File: config.mk
export PLATFORM = ihp-sg13g2
export DESIGN_NAME = uart_tx_arbiter
export DESIGN_NICKNAME = d
export VERILOG_FILES = /design/src/rtl/debug_uart_pkg.sv /design/src/rtl/rr_pick.sv /design/src/rtl/uart_tx_arbiter.sv
export SDC_FILE = /design/constraint.sdc
export NUM_CORES = 1
export LEC_CHECK = 0
export BUFFER_PORTS_ARGS = -buffer_cell sg13g2_buf_2
export CAP_MARGIN = 20
export CORE_MARGIN = 17
export CORE_UTILIZATION = 50
export DETAILED_ROUTE_END_ITERATION = 8
export PLACE_DENSITY = 0.77
export SYNTH_ARGS = -nofsm -noshare
export SYNTH_HDL_FRONTEND = slang
export SYNTH_HIERARCHICAL = 1
export SYNTH_SLANG_ARGS = --single-unit
File: constraint.sdc
create_clock -name CLK_100MHZ -period 1.4 [get_ports CLK_100MHZ]
set_input_delay 0.28 -clock CLK_100MHZ [delete_from_list [all_inputs] [get_ports CLK_100MHZ]]
set_output_delay 0.28 -clock CLK_100MHZ [all_outputs]
set_load 0.01 [all_outputs]
File: src/rtl/debug_uart_pkg.sv
// Types and defaults shared by the debug unit's UART transmit path.
package debug_uart_pkg;

  localparam int DEFAULT_DATA_W  = 8;
  localparam int DEFAULT_NUM_REQ = 3;

  typedef enum logic [1:0] {
    IDLE,
    LOAD,
    BUSY
  } arb_state_t;

endpackage

File: src/rtl/rr_pick.sv
// Combinational round-robin selector: first set bit of req after ptr, wrapping.
module rr_pick #(
  parameter int NUM_REQ = 3
) (
  input  logic [NUM_REQ-1:0]         req,
  input  logic [$clog2(NUM_REQ)-1:0] ptr,
  output logic [$clog2(NUM_REQ)-1:0] idx,
  output logic                       any
);

  localparam int IDX_W = $clog2(NUM_REQ);

  logic [IDX_W-1:0] cand;

  // Search ptr+1, ptr+2, ... so the last served index gets lowest priority.
  always_comb begin
    idx  = '0;
    any  = 1'b0;
    cand = '0;
    for (int k = 1; k <= NUM_REQ; k++) begin
      cand = IDX_W'((int'(ptr) + k) % NUM_REQ);
      if (!any && req[cand]) begin
        any = 1'b1;
        idx = cand;
      end
    end
  end

endmodule

File: src/rtl/uart_tx_arbiter.sv
// Packet-level round-robin arbiter sharing one UART transmitter among several
// byte-stream requesters, with a stall timeout that revokes an idle grant.
module uart_tx_arbiter
  import debug_uart_pkg::*;
#(
  parameter int NUM_REQ       = DEFAULT_NUM_REQ,
  parameter int DATA_W        = DEFAULT_DATA_W,
  parameter int STALL_TIMEOUT = 1023
) (
  input  logic                        CLK_100MHZ,
  input  logic                        reset,
  input  logic [NUM_REQ-1:0]          req_valid,
  input  logic [NUM_REQ*DATA_W-1:0]   req_data,
  input  logic [NUM_REQ-1:0]          req_last,
  output logic [NUM_REQ-1:0]          req_ready,
  output logic [DATA_W-1:0]           tx_data,
  output logic                        tx_start,
  input  logic                        tx_done,
  output logic                        grant_valid,
  output logic [$clog2(NUM_REQ)-1:0]  grant_id,
  output logic                        abort
);

  localparam int IDX_W = $clog2(NUM_REQ);
  localparam int CNT_W = $clog2(STALL_TIMEOUT + 1);
  localparam logic [CNT_W-1:0] STALL_LIMIT = CNT_W'(STALL_TIMEOUT);

  arb_state_t       state;
  logic [IDX_W-1:0] rr_ptr;
  logic [IDX_W-1:0] pick_idx;
  logic             pick_any;
  logic [CNT_W-1:0] stall_cnt;
  logic [CNT_W-1:0] stall_next;
  logic             last_q;
  logic             handshake;

  rr_pick #(
    .NUM_REQ(NUM_REQ)
  ) u_rr_pick (
    .req (req_valid),
    .ptr (rr_ptr),
    .idx (pick_idx),
    .any (pick_any)
  );

  assign handshake  = (state == LOAD) && req_valid[grant_id];
  assign stall_next = stall_cnt + CNT_W'(1);

  // Ready depends only on state and grant so a requester never sees a loop through valid.
  always_comb begin
    req_ready = '0;
    if (state == LOAD) begin
      req_ready[grant_id] = 1'b1;
    end
  end

  always_ff @(posedge CLK_100MHZ) begin
    if (reset) begin
      state       <= IDLE;
      rr_ptr      <= IDX_W'(NUM_REQ - 1);
      grant_valid <= 1'b0;
      grant_id    <= '0;
      tx_data     <= '0;
      tx_start    <= 1'b0;
      abort       <= 1'b0;
      stall_cnt   <= '0;
      last_q      <= 1'b0;
    end else begin
      tx_start <= 1'b0;
      abort    <= 1'b0;
      case (state)
        IDLE: begin
          if (pick_any) begin
            grant_id    <= pick_idx;
            grant_valid <= 1'b1;
            stall_cnt   <= '0;
            state       <= LOAD;
          end
        end
        LOAD: begin
          if (handshake) begin
            tx_data   <= req_data[grant_id*DATA_W +: DATA_W];
            last_q    <= req_last[grant_id];
            tx_start  <= 1'b1;
            stall_cnt <= '0;
            state     <= BUSY;
          end else if (stall_next == STALL_LIMIT) begin
            // Revoked requester drops to lowest priority, same as a completed packet.
            abort       <= 1'b1;
            rr_ptr      <= grant_id;
            grant_valid <= 1'b0;
            stall_cnt   <= '0;
            state       <= IDLE;
          end else begin
            stall_cnt <= stall_next;
          end
        end
        BUSY: begin
          if (tx_done) begin
            if (last_q) begin
              rr_ptr      <= grant_id;
              grant_valid <= 1'b0;
              state       <= IDLE;
            end else begin
              stall_cnt <= '0;
              state     <= LOAD;
            end
          end
        end
        default: state <= IDLE;
      endcase
    end
  end

endmodule
Yosys cells after proc, flatten, opt, wreduce, memory -nomap -nowiden
Cells that the tools add are included.
{"block": "totals", "reg_bits": 28, "inputBits": 33, "output_inout_bits": 16, "wordCells": 94}
{"block": "classes", "n_addsub": 4, "div": 3, "n_lt_le_gt_ge": 5, "eq_ne": 10, "n_shift": 1, "n_mux": 44, "bitwise": 1, "n_reduce_logical": 17}
{"op": "$mod 32x3->32 const B", "n": 3}
{"op": "$mux 10", "n": 5}
{"op": "$pmux 10 s3", "n": 1}
{"op": "$shiftx 24x6->8", "n": 1}
{"op": "$mux 2", "n": 11}
{"op": "$mux 1", "n": 17}
{"op": "$lt 2x3->1 const B", "n": 4}
{"op": "$add 10x1->10 const B", "n": 1}
{"op": "$bmux 1 s2", "n": 5}
{"op": "$eq 10x10->1 const B", "n": 1}
{"op": "$ne 2x2->1 const B", "n": 5}
{"op": "$add 2x2->3 const B", "n": 2}
{"op": "$pmux 2 s3", "n": 1}
{"op": "$reduce_and 6->1", "n": 1}
{"op": "$reduce_and 5->1", "n": 1}
{"op": "$logic_and 1x1->1", "n": 4}
{"op": "$pmux 2 s2", "n": 1}
{"op": "$reduce_and 2->1", "n": 2}
{"op": "$reduce_and 4->1", "n": 1}
{"op": "$add 2x1->3 const B", "n": 1}
{"op": "$mux 3", "n": 1}
{"op": "$ne 3x2->1 const B", "n": 1}
{"op": "$pmux 1 s3", "n": 1}
{"op": "$reduce_and 3->1", "n": 1}
{"op": "other kinds (12)", "n": 13}

Depth between registers and ports, before layout
Gate-level depths: netlist (run 1).
{"block": "depth", "ltp_word": 13, "ltp_mapped": 8, "depth_no_buf": 7}

By module
The synthesis (run 1) kept the hierarchy.
{"mod": "uart_tx_arbiter", "instances": 1, "cells_per_inst": 171, "area_per_inst_um2": 2790.5, "seq_area_each_um2": 1371.7}
{"mod": "rr_pick", "instances": 1, "cells_per_inst": 10, "area_per_inst_um2": 94.3, "seq_area_each_um2": 0.0}

Worst setup path before layout (run 1)
OpenSTA, ideal clock, no wires.
{"block": "synth_path", "path_type": "register -> register", "start": "register grant_id[0]", "end": "register stall_cnt[3]", "arrival_time_ns": 1.042, "required_time_ns": 1.277, "setup_slack_ns": 0.235, "path_stages_with_launch": 7, "path_buffers": 1, "path_cell_list": "dfrbpq_1 > buf_8 > mux2_1 > a221oi_1 > nor2b_2 > o21ai_1 > nor2_1"}
{"block": "synth_via", "elab_chain_len": 5}
{"item": "from (decl)", "line": "uart_tx_arbiter.sv:20", "text": "output logic [$clog2(NUM_REQ)-1:0] grant_id,"}
{"item": "from (signal assigned)", "line": "uart_tx_arbiter.sv:74", "text": "grant_id <= pick_idx;"}
{"item": "$bmux 1 s2", "line": "uart_tx_arbiter.sv:46", "text": "assign handshake = (state == LOAD) && req_valid[grant_id];"}
{"item": "$mux 1 (not written as such)", "line": "uart_tx_arbiter.sv:46"}
{"item": "$logic_and 1x1->1", "line": "uart_tx_arbiter.sv:46"}
{"item": "$mux 10", "line": "uart_tx_arbiter.sv:81", "text": "if (handshake) begin"}
{"item": "$pmux 10 s3", "line": "uart_tx_arbiter.sv:71", "text": "case (state)"}
{"item": "to (signal assigned)", "line": "uart_tx_arbiter.sv:95", "text": "stall_cnt <= stall_next;"}
{"item": "to (decl)", "line": "uart_tx_arbiter.sv:32", "text": "logic [CNT_W-1:0] stall_cnt;"}
Every way passes these cells. The select of a mux whose other input is x is not followed.
A chain may end at the register's enable or synchronous reset.

Final worst setup path (run 1)
{"block": "layout_path", "start": "register grant_id[0]", "end": "register stall_cnt[1]"}
The elaborated chain is that of the path after synthesis.

==> results of run 1 <==
## layer usage
layer   vias to the layer above  track usage, %
Metal5                        -               0
Metal4                        0               0
Metal3                       11            11.1
Metal2                      648            16.0
Metal1                      810               -
## stage by stage
stage	setup slack, ns	utilization, %	power, mW
final	0.148	67.6	1.66
after global routing	0.0634	67.6	1.73
after CTS	0.123	67.4	1.66
after detailed placement	0.0257	66.1	1.37
after global placement	0.0406	66.1	1.37
after floorplan	0.235	-	1.28
## final cells by class
cell class	instances	area (um^2)
sequential	28	1370
fill	291	1750
timing repair buffer	66	590
tie	28	203
multi-input combinational	130	1350
inverter	13	70.8
clock buffer	5	72.6
## repair_timing
item	4_1_cts	5_1_grt
hold endpoints to repair	0	0
endpoints found under the setup margin	0	3
setup buffers	0	1
hold buffers	0	0
resized for setup	0	0
## final timing paths
check	start	endpoint	slack (ns)	cells after the start
hold / removal	reset	stall_cnt[2]	0.24	2
setup reg to reg	grant_id[0]	stall_cnt[1]	0.15	6
setup / recovery	grant_id[0]	stall_cnt[1]	0.15	6
hold reg to reg	tx_data[1]	tx_data[1]	0.31	2
## Yosys cell counts, types with 5 or more instances
| library cell | count | share of area [%] |
|---|---|---|
| a21oi_1 | 11 | 3.5 |
| a221oi_1 | 13 | 6.5 |
| buf_1 | 6 | 1.5 |
| dfrbpq_1 | 28 | 48 |
| inv_1 | 13 | 2.5 |
| mux2_1 | 10 | 6.3 |
| nand2_1 | 10 | 2.5 |
| nor2_1 | 27 | 6.8 |
| nor2b_1 | 5 | 1.6 |
| nor3_1 | 16 | 5.0 |
| o21ai_1 | 7 | 2.2 |
| xnor2_1 | 6 | 3.0 |
## where the power goes
| group | internal (mW) | switching (mW) | total (mW) |
|---|---|---|---|
| clock | 0.132 | 0.161 | 0.293 |
| combinational | 0.104 | 0.117 | 0.222 |
| sequential | 1.12 | 0.0179 | 1.14 |
## registers in the layout, indices dropped and copies added, names as in the netlist
| signal | count |
|---|---|
| tx_start | 1 |
| grant_id | 2 |
| stall_cnt | 10 |
| tx_data | 8 |
| last_q | 1 |
| abort | 1 |
| state | 2 |
| grant_valid | 1 |
| rr_ptr | 2 |
## kinds of logic (layout without fill, tap and decap cells)
logic type	after synthesis	count (layout)	synth area share, %
buffers and inverters	22	84	5.41
xor gates and xnor gates	6	6	3.02
AOI/OAI and AO/OA	34	34	13.4
DFF	28	28	47.5
other	1	28	0.252
and+or+nand+nor	80	80	24.1
muxes	10	10	6.29
## layout by cell type, fill, tap and decap left out, drive strengths merged
master | Yosys | layout
buf | 9 | 71
nand2 | 10 | 10
mux2 | 10 | 10
nor2b | 6 | 6
a221oi | 13 | 13
inv | 13 | 13
nand2b | 5 | 5
a21o | 1 | 1
and2 | 3 | 3
o21ai | 7 | 7
tiehi | 1 | 28
or2 | 3 | 3
nand4 | 3 | 3
dfrbpq | 28 | 28
a21oi | 11 | 11
nor2 | 27 | 27
a22oi | 2 | 2
and4 | 1 | 1
nor3 | 16 | 16
nand3 | 3 | 3
nor4 | 3 | 3
xnor2 | 6 | 6
## worst max-delay path, delay by kind of cell (launching register included)
| family | cells | cell delay, ns |
|---|---|---|
| compound gates | 3 | 0.40 |
| buf+inv | 1 | 0.12 |
| flops | 1 | 0.22 |
| mux | 1 | 0.18 |
| simple gates | 1 | 0.20 |
==> flow_metrics.env, run 1 <==
export IMPL_status="finished clean"
export IMPL_clock_latency_ns=0.20
export IMPL_setup_violations=0
export IMPL_syn_area_um2=2880
export IMPL_crit_chain="mux2_1 -> a221oi_1 -> nor2b_2 -> buf_1 -> o21ai_1 -> a21oi_1"
export IMPL_hp_class="in2reg"
export IMPL_drcViolationCount=0
export IMPL_slew_violations=0
export IMPL_slowest_stage="a221oi_1"
export IMPL_gp_congestion=0.494
export IMPL_wl_metal2_mm=3.00
export IMPL_crit_required_ns=1.47
export IMPL_wl_metal4_um=24
export IMPL_power_density_nw_per_um2=453
export IMPL_fin_nets=305
export IMPL_antenna_left=0
export IMPL_vias=1469
export IMPL_crit_path_max_incr_delay_ns=0.25
export IMPL_drt_pass1_iterations=4
export IMPL_cts_buffers=5
export IMPL_cts_sinks=28
export IMPL_syn_to_final_growth_pct=26.8
export IMPL_ir_worst_vdd_mv=2.09
export IMPL_vias_per_cell=5.44
export IMPL_grt_max_degree=9
export IMPL_top_layer="Metal4"
export IMPL_io_pins=49
export IMPL_period_share_pct=89.4
export IMPL_die_w_um=110
export IMPL_crit_fanout=4
export IMPL_cts_max_level=2
export IMPL_drv_fanout=0
export IMPL_grt_pass1_wl_mm=9.10
export IMPL_cp_arrival_ns=1.32
export IMPL_hpwl_mm=4.54
export IMPL_final_cell_count_no_fill=270
export IMPL_rows=19
export IMPL_crit_type="reg2reg"
export IMPL_wirelength_mm=5.65
export IMPL_postLayoutCellArea_um2=3660
export IMPL_tapCellCount=0
export IMPL_grt_use_total_pct=6.61
export IMPL_die_area_um2=12100
export IMPL_drive_above_1_share_pct=22.6
export IMPL_power_leakage_nw=123
export IMPL_end_kind="register"
export IMPL_seq_area_frac_synth_pct=47.5
export IMPL_synthFlopType="dfrbpq_1"
export IMPL_route_metal3_wl_mm=2.63
export IMPL_yosysWarnings=4
export IMPL_whs_ns=0.241
export IMPL_cts_path_max_buffers=2
export IMPL_grt_pass1_vias=1572
export IMPL_finalHoldViolations=0
export IMPL_clock_skew_ns=0.00231
export IMPL_initialDrtViolationCount=96
export IMPL_clk_pin_slew_worst_paths_ns=0.05
export IMPL_rsz0062_at_grt="no"
export IMPL_core_um2=5410
export IMPL_cts_root_buf="buf_4"
export IMPL_diodes=0
export IMPL_syn_inst=181
export IMPL_grt_ovfl_total=0
export IMPL_maxCapViolCount=0
export IMPL_syn_avg_cell_area_um2=15.9
export IMPL_dpl_cell_count=264
export IMPL_worst_pin_slew_ns=0.306
export IMPL_fin_tns_setup_ns=0
export IMPL_io_buffers=48
export IMPL_synth_seq_cells=28
export IMPL_fmax_ghz=0.799
export IMPL_slew_limit_headroom_pct=87.8
export IMPL_period_needed_ns=1.25
export IMPL_die_height_um=110
export IMPL_place_area_um2=3580
export IMPL_avgRoutedWirePerCell_um=20.9
export IMPL_start_util_pct=53.3
export IMPL_post_synth_num_cell_types=27
export IMPL_start_kind="register"
export IMPL_antenna_found_initial=0
export IMPL_cts_tree="done"
Note: power is estimated with default switching activity, not from simulation.
==> inputs of run 2 (changes only) <==
Settings changed: SYNTH_HIERARCHICAL 1 to default.
==> flow_metrics.env, run 2 <==
export IMPL_synthTopCellsByCount="dfrbpq_1 (28), nor2_1 (18), nor3_1 (17), a21oi_1 (13)"
export IMPL_die_w_um=111
export IMPL_final_cell_count_no_fill=278
export IMPL_post_synth_num_cell_types=26
export IMPL_io_pins=49
export IMPL_setup_slack_ns=0.148
export IMPL_ir_worst_vdd_mv=5.61
export IMPL_wirelength_mm=5.79
export IMPL_cts_setup_buffers=0
export IMPL_cts_resized=0
export IMPL_cts_path_max_buffers=2
export IMPL_yosysWarnings=1
export IMPL_antenna_left=0
export IMPL_cts_max_level=2
export IMPL_reg2reg_depth=7
export IMPL_cts_tree="done"
export IMPL_vias_per_cell=5.40
export IMPL_crit_required_ns=1.47
export IMPL_clock_skew_ns=0.00361
export IMPL_antenna_found_initial=0
export IMPL_syn_to_final_growth_pct=26.8
export IMPL_clock_latency_ns=0.20
export IMPL_synth_seq_cells=28
export IMPL_worst_pin_slew_ns=0.319
export IMPL_n_fill_cell=289
export IMPL_start_kind="register"
export IMPL_grt_ovfl_total=0
export IMPL_yosysMostFrequentCell="dfrbpq_1"
export IMPL_hold_depth=3
export IMPL_core_um2=5520
export IMPL_grt_max_degree=9
export IMPL_syn_area_um2=2980
export IMPL_drv_fanout=0
export IMPL_maxCapViolCount=0
export IMPL_fmax_ghz=0.799
export IMPL_power_leakage_nw=124
export IMPL_r2r_slack_ns=0.15
export IMPL_seq_area_frac_synth_pct=46.0
export IMPL_grt_pass1_vias=1527
export IMPL_seq_area_um2=1370
export IMPL_min_from="req_valid[1]"
export IMPL_grt_use_total_pct=6.59
export IMPL_hp_class="in2reg"
export IMPL_largest_reg_flops=10
export IMPL_drcViolationCount=0
export IMPL_crit_fanout=7
export IMPL_die_height_um=111
export IMPL_grt_pass1_wl_mm=9.14
export IMPL_end_kind="register"
export IMPL_drt_pass1_iterations=4
export IMPL_cts_hold_buffers=0
export IMPL_vias=1500
export IMPL_fin_tns_setup_ns=0
export IMPL_slew_violations=0
export IMPL_whs_ns=0.298
export IMPL_avgRoutedWirePerCell_um=20.8
export IMPL_reg_largest_list="stall_cnt: 10 flops, tx_data: 8 flops"
export IMPL_initialDrtViolationCount=50
export IMPL_tapCellCount=0
export IMPL_r2r_end="stall_cnt[9]"
export IMPL_yosys_area_top_type_share_pct=46.0
export IMPL_regMostFlops="stall_cnt"
export IMPL_syn_avg_cell_area_um2=16.2
export IMPL_yosys_top_cells_area="dfrbpq_1 (46%), mux2_1 (7.3%), nor3_1 (5.2%), a221oi_1 (4.4%), nor2_1 (4.4%)"
export IMPL_syn_inst=184
export IMPL_rows=19
export IMPL_crit_type="reg2reg"
export IMPL_multi_input_area_um2=1470
export IMPL_regToRegStartpoint="grant_id[1]"
export IMPL_status="finished clean"
export IMPL_clk_pin_slew_worst_paths_ns=0.05
export IMPL_io_buffers=48
export IMPL_cts_buffers=5
export IMPL_power_density_nw_per_um2=478
export IMPL_die_area_um2=12400
export IMPL_min_to="grant_id[0]"
export IMPL_rsz0062_at_grt="no"
export IMPL_cts_sinks=28
export IMPL_start_util_pct=54.0
export IMPL_hpwl_mm=4.80
export IMPL_dp_slack_ns=0.0708
export IMPL_synthFlopType="dfrbpq_1"
export IMPL_gp_congestion=0.484
export IMPL_drive_above_1_share_pct=21.2
export IMPL_diodes=0
export IMPL_setup_violations=0
export IMPL_fin_nets=313
export IMPL_cp_arrival_ns=1.32
export IMPL_dpl_cell_count=273
export IMPL_mostFrequentLayoutCells="buf_2 (49), dfrbpq_1 (28), tiehi (28)"
export IMPL_mostFrequentLayoutCell="buf_2"
export IMPL_synth_largest_area_cell="dfrbpq_1"
export IMPL_period_share_pct=89.4
export IMPL_period_needed_ns=1.25
export IMPL_finalHoldViolations=0
export IMPL_slew_limit_headroom_pct=87.3
export IMPL_cts_root_buf="buf_4"
==> run 2: cell types whose count changed in the layout (fill, tap and decap cells not counted), sizes merged, moves of 3 or more <==
cell,delta
nor2,-9
nand2b,+6
xnor2,-6
a21o,+5
inv,-5
a221oi,-4
buf,+4
nand4,+4
o21ai,+4
mux2,+3
==> run 2: layout make-up <==
| type | count | share of cell area (%) |
|---|---|---|
| multi-input cells | 139 | 38.8 |
| flip-flops and latches | 28 | 36.3 |
| repair buffers | 70 | 16.4 |
| inverters | 8 | 1.15 |
| clock buffers | 5 | 1.92 |
| tie cells | 28 | 5.38 |
==> run 2: logic make-up after synthesis <==
family          Yosys count  share of synthesized area, %
buf+inv                  16                          4.51
compound gates           41                          15.0
flops                    28                          46.0
mux                      13                          7.98
other cells               1                         0.244
simple gates             85                          26.2
==> run 2: metal layers <==
metal   track usage [%]  wire (um)  vias up
Metal1                -          -      844
Metal2             17.0       3260      638
Metal3             10.1       2470       18
Metal4           0.0775         53        0
Metal5                0          0        -
==> run 2: critical path, cell delays in order (launching register included) <==
cell      delay, ns
dfrbpq_1       0.20
buf_1          0.14
nor2b_1        0.08
mux2_2         0.18
nor4_2         0.16
buf_1          0.18
nand4_1        0.13
o21ai_1        0.06
==> run 2: worst max-delay path by stage <==
stage                            start  slack (ns)      endpoint  cells past startpoint
after floorplan            grant_id[1]        0.11  stall_cnt[7]                      7
after global placement    req_valid[0]        0.09  stall_cnt[7]                      7
after detailed placement  req_valid[0]        0.07  stall_cnt[7]                      7
after CTS                  grant_id[1]        0.14  stall_cnt[7]                      7
after global routing       grant_id[1]       0.006  stall_cnt[9]                      7
final                      grant_id[1]        0.15  stall_cnt[9]                      7
==> run 2: metrics by stage <==
stage	total power, mW	cell area (um^2)	util, %
6_report	1.81	3780	68.5
5_1_grt	1.88	3780	68.5
4_1_cts	1.82	3780	68.5
3_5_place_dp	1.53	3710	67.2
3_3_place_gp	1.52	3710	67.2
2_1_floorplan	1.40	3180	-
==> run 2: power by group <==
part / total (mW) / internal [mW] / switching (mW)
logic: 0.332 / 0.167 / 0.165
clock network: 0.293 / 0.132 / 0.161
registers: 1.18 / 1.15 / 0.0269
total: 1.81 / 1.45 / 0.353
==> inputs of run 3 (changes only) <==
Settings changed: CELL_PAD_IN_SITES_DETAIL_PLACEMENT from default to 0, CELL_PAD_IN_SITES_GLOBAL_PLACEMENT from default to 1, CORE_UTILIZATION 50 to 41, PLACE_DENSITY 0.77 to default, PLACE_DENSITY_LB_ADDON from default to 0.1, REMOVE_ABC_BUFFERS from default to 1, SLEW_MARGIN from default to 25.
==> flow_metrics.env, run 3 (synthesized netlist as in run 2, its figures left out) <==
export IMPL_largest_reg_flops=10
export IMPL_fin_nets=312
export IMPL_antenna_found_initial=0
export IMPL_grt_use_total_pct=5.78
export IMPL_dpl_cell_count=272
export IMPL_start_util_pct=42.2
export IMPL_drive_above_1_share_pct=20.6
export IMPL_core_um2=7070
export IMPL_wirelength_mm=5.90
export IMPL_die_height_um=119
export IMPL_maxCapViolCount=0
export IMPL_avgRoutedWirePerCell_um=21.3
export IMPL_grt_pass1_vias=1562
export IMPL_finalHoldViolations=0
export IMPL_start_kind="register"
export IMPL_mostFrequentLayoutCell="buf_2"
export IMPL_cts_root_buf="buf_4"
export IMPL_gp_congestion=0.468
export IMPL_worst_pin_slew_ns=0.240
export IMPL_clock_latency_ns=0.20
export IMPL_die_area_um2=14200
export IMPL_cts_resized=0
export IMPL_fmax_ghz=0.804
export IMPL_cts_sinks=28
export IMPL_period_needed_ns=1.24
export IMPL_grt_ovfl_total=0
export IMPL_cts_tree="done"
export IMPL_end_kind="primary output"
export IMPL_hpwl_mm=4.83
export IMPL_fin_tns_setup_ns=0
export IMPL_drv_fanout=0
export IMPL_vias=1542
export IMPL_crit_path_max_incr_delay_ns=0.24
export IMPL_grt_max_degree=9
export IMPL_clock_skew_ns=0.00572
export IMPL_place_area_um2=3670
export IMPL_crit_required_ns=1.12
export IMPL_antenna_left=0
export IMPL_crit_family="simple AND/OR/NAND/NOR gates"
export IMPL_initialDrtViolationCount=61
export IMPL_status="finished clean"
export IMPL_setup_slack_ns=0.156
export IMPL_cp_arrival_ns=0.96
export IMPL_crit_type="reg2out"
export IMPL_slew_limit_headroom_pct=90.4
export IMPL_rows=22
export IMPL_hp_class="in2reg"
export IMPL_rsz0062_at_grt="no"
export IMPL_cts_setup_buffers=0
export IMPL_setup_violations=0
export IMPL_cts_max_level=2
export IMPL_power_density_nw_per_um2=480
export IMPL_grt_pass1_wl_mm=9.28
export IMPL_slowest_stage="dfrbpq_1"
export IMPL_syn_to_final_growth_pct=25.8
export IMPL_crit_chain="nand2b_1 -> buf_1 -> nor3_1 -> buf_2"
export IMPL_drcViolationCount=0
export IMPL_die_w_um=119
export IMPL_io_buffers=48
export IMPL_ir_worst_vdd_mv=3.53
export IMPL_reg_largest_list="stall_cnt: 10 flops, tx_data: 8 flops"
export IMPL_tapCellCount=0
export IMPL_crit_fanout=7
export IMPL_drt_pass1_iterations=4
export IMPL_slew_violations=0
export IMPL_whs_ns=0.290
export IMPL_regMostFlops="stall_cnt"
export IMPL_clk_pin_slew_worst_paths_ns=0.05
export IMPL_postLayoutCellArea_um2=3750
export IMPL_io_pins=49
export IMPL_diodes=0
export IMPL_crit_buf_inv=2
export IMPL_cts_path_max_buffers=2
export IMPL_mostFrequentLayoutCells="buf_2 (49), dfrbpq_1 (28), tiehi (28)"
export IMPL_power_leakage_nw=218
export IMPL_cts_hold_buffers=0
export IMPL_dp_slack_ns=0.0912
export IMPL_cts_buffers=5
export IMPL_final_cell_count_no_fill=277
export IMPL_vias_per_cell=5.57
export IMPL_period_share_pct=88.8
-- run 3: area by class of cell --
type	instances	area [um^2]
Clock buffer	5	72.6
Fill cell	439	3320
Inverter	8	43.5
Multi-Input combinational cell	139	1470
Sequential cell	28	1370
Tie cell	28	203
Timing Repair Buffer	69	590
-- run 3: final timing paths --
check / cells after the start / start / end / slack [ns]
worst max-delay path: 4 / state[1] / req_ready[1] / 0.16
worst min-delay path: 3 / req_valid[2] / grant_id[1] / 0.29
worst max register to register: 5 / stall_cnt[2] / rr_ptr[0] / 0.16
worst min register to register: 2 / tx_data[2] / tx_data[2] / 0.32
-- run 3: power breakdown --
group          switching [mW]  internal (mW)
combinational           0.161          0.161
sequential             0.0276           1.15
clock                   0.165          0.132
total                   0.353           1.45
-- run 3: per-stage QoR --
stage / utilization [%] / power (mW)
finish: 53.0 / 1.80
CTS: 53.0 / 1.82
floorplan: - / 1.38
global route: 53.0 / 1.89
detailed placement: 52.0 / 1.52
global placement: 52.0 / 1.52
-- run 3: worst min-delay path: stages --
cell     delay [ns]
buf_2          0.07
a21oi_1        0.07
nor2_1         0.04
-- run 3: metal layers --
| metal | track usage, % | up-vias | share of wire [%] | wire length (um) |
|---|---|---|---|---|
| Metal1 | - | 846 | - | - |
| Metal2 | 14.1 | 675 | 54 | 3190 |
| Metal3 | 9.49 | 21 | 44 | 2610 |
| Metal4 | 0 | 0 | 1.8 | 104 |
| Metal5 | 0 | - | 0 | 0 |
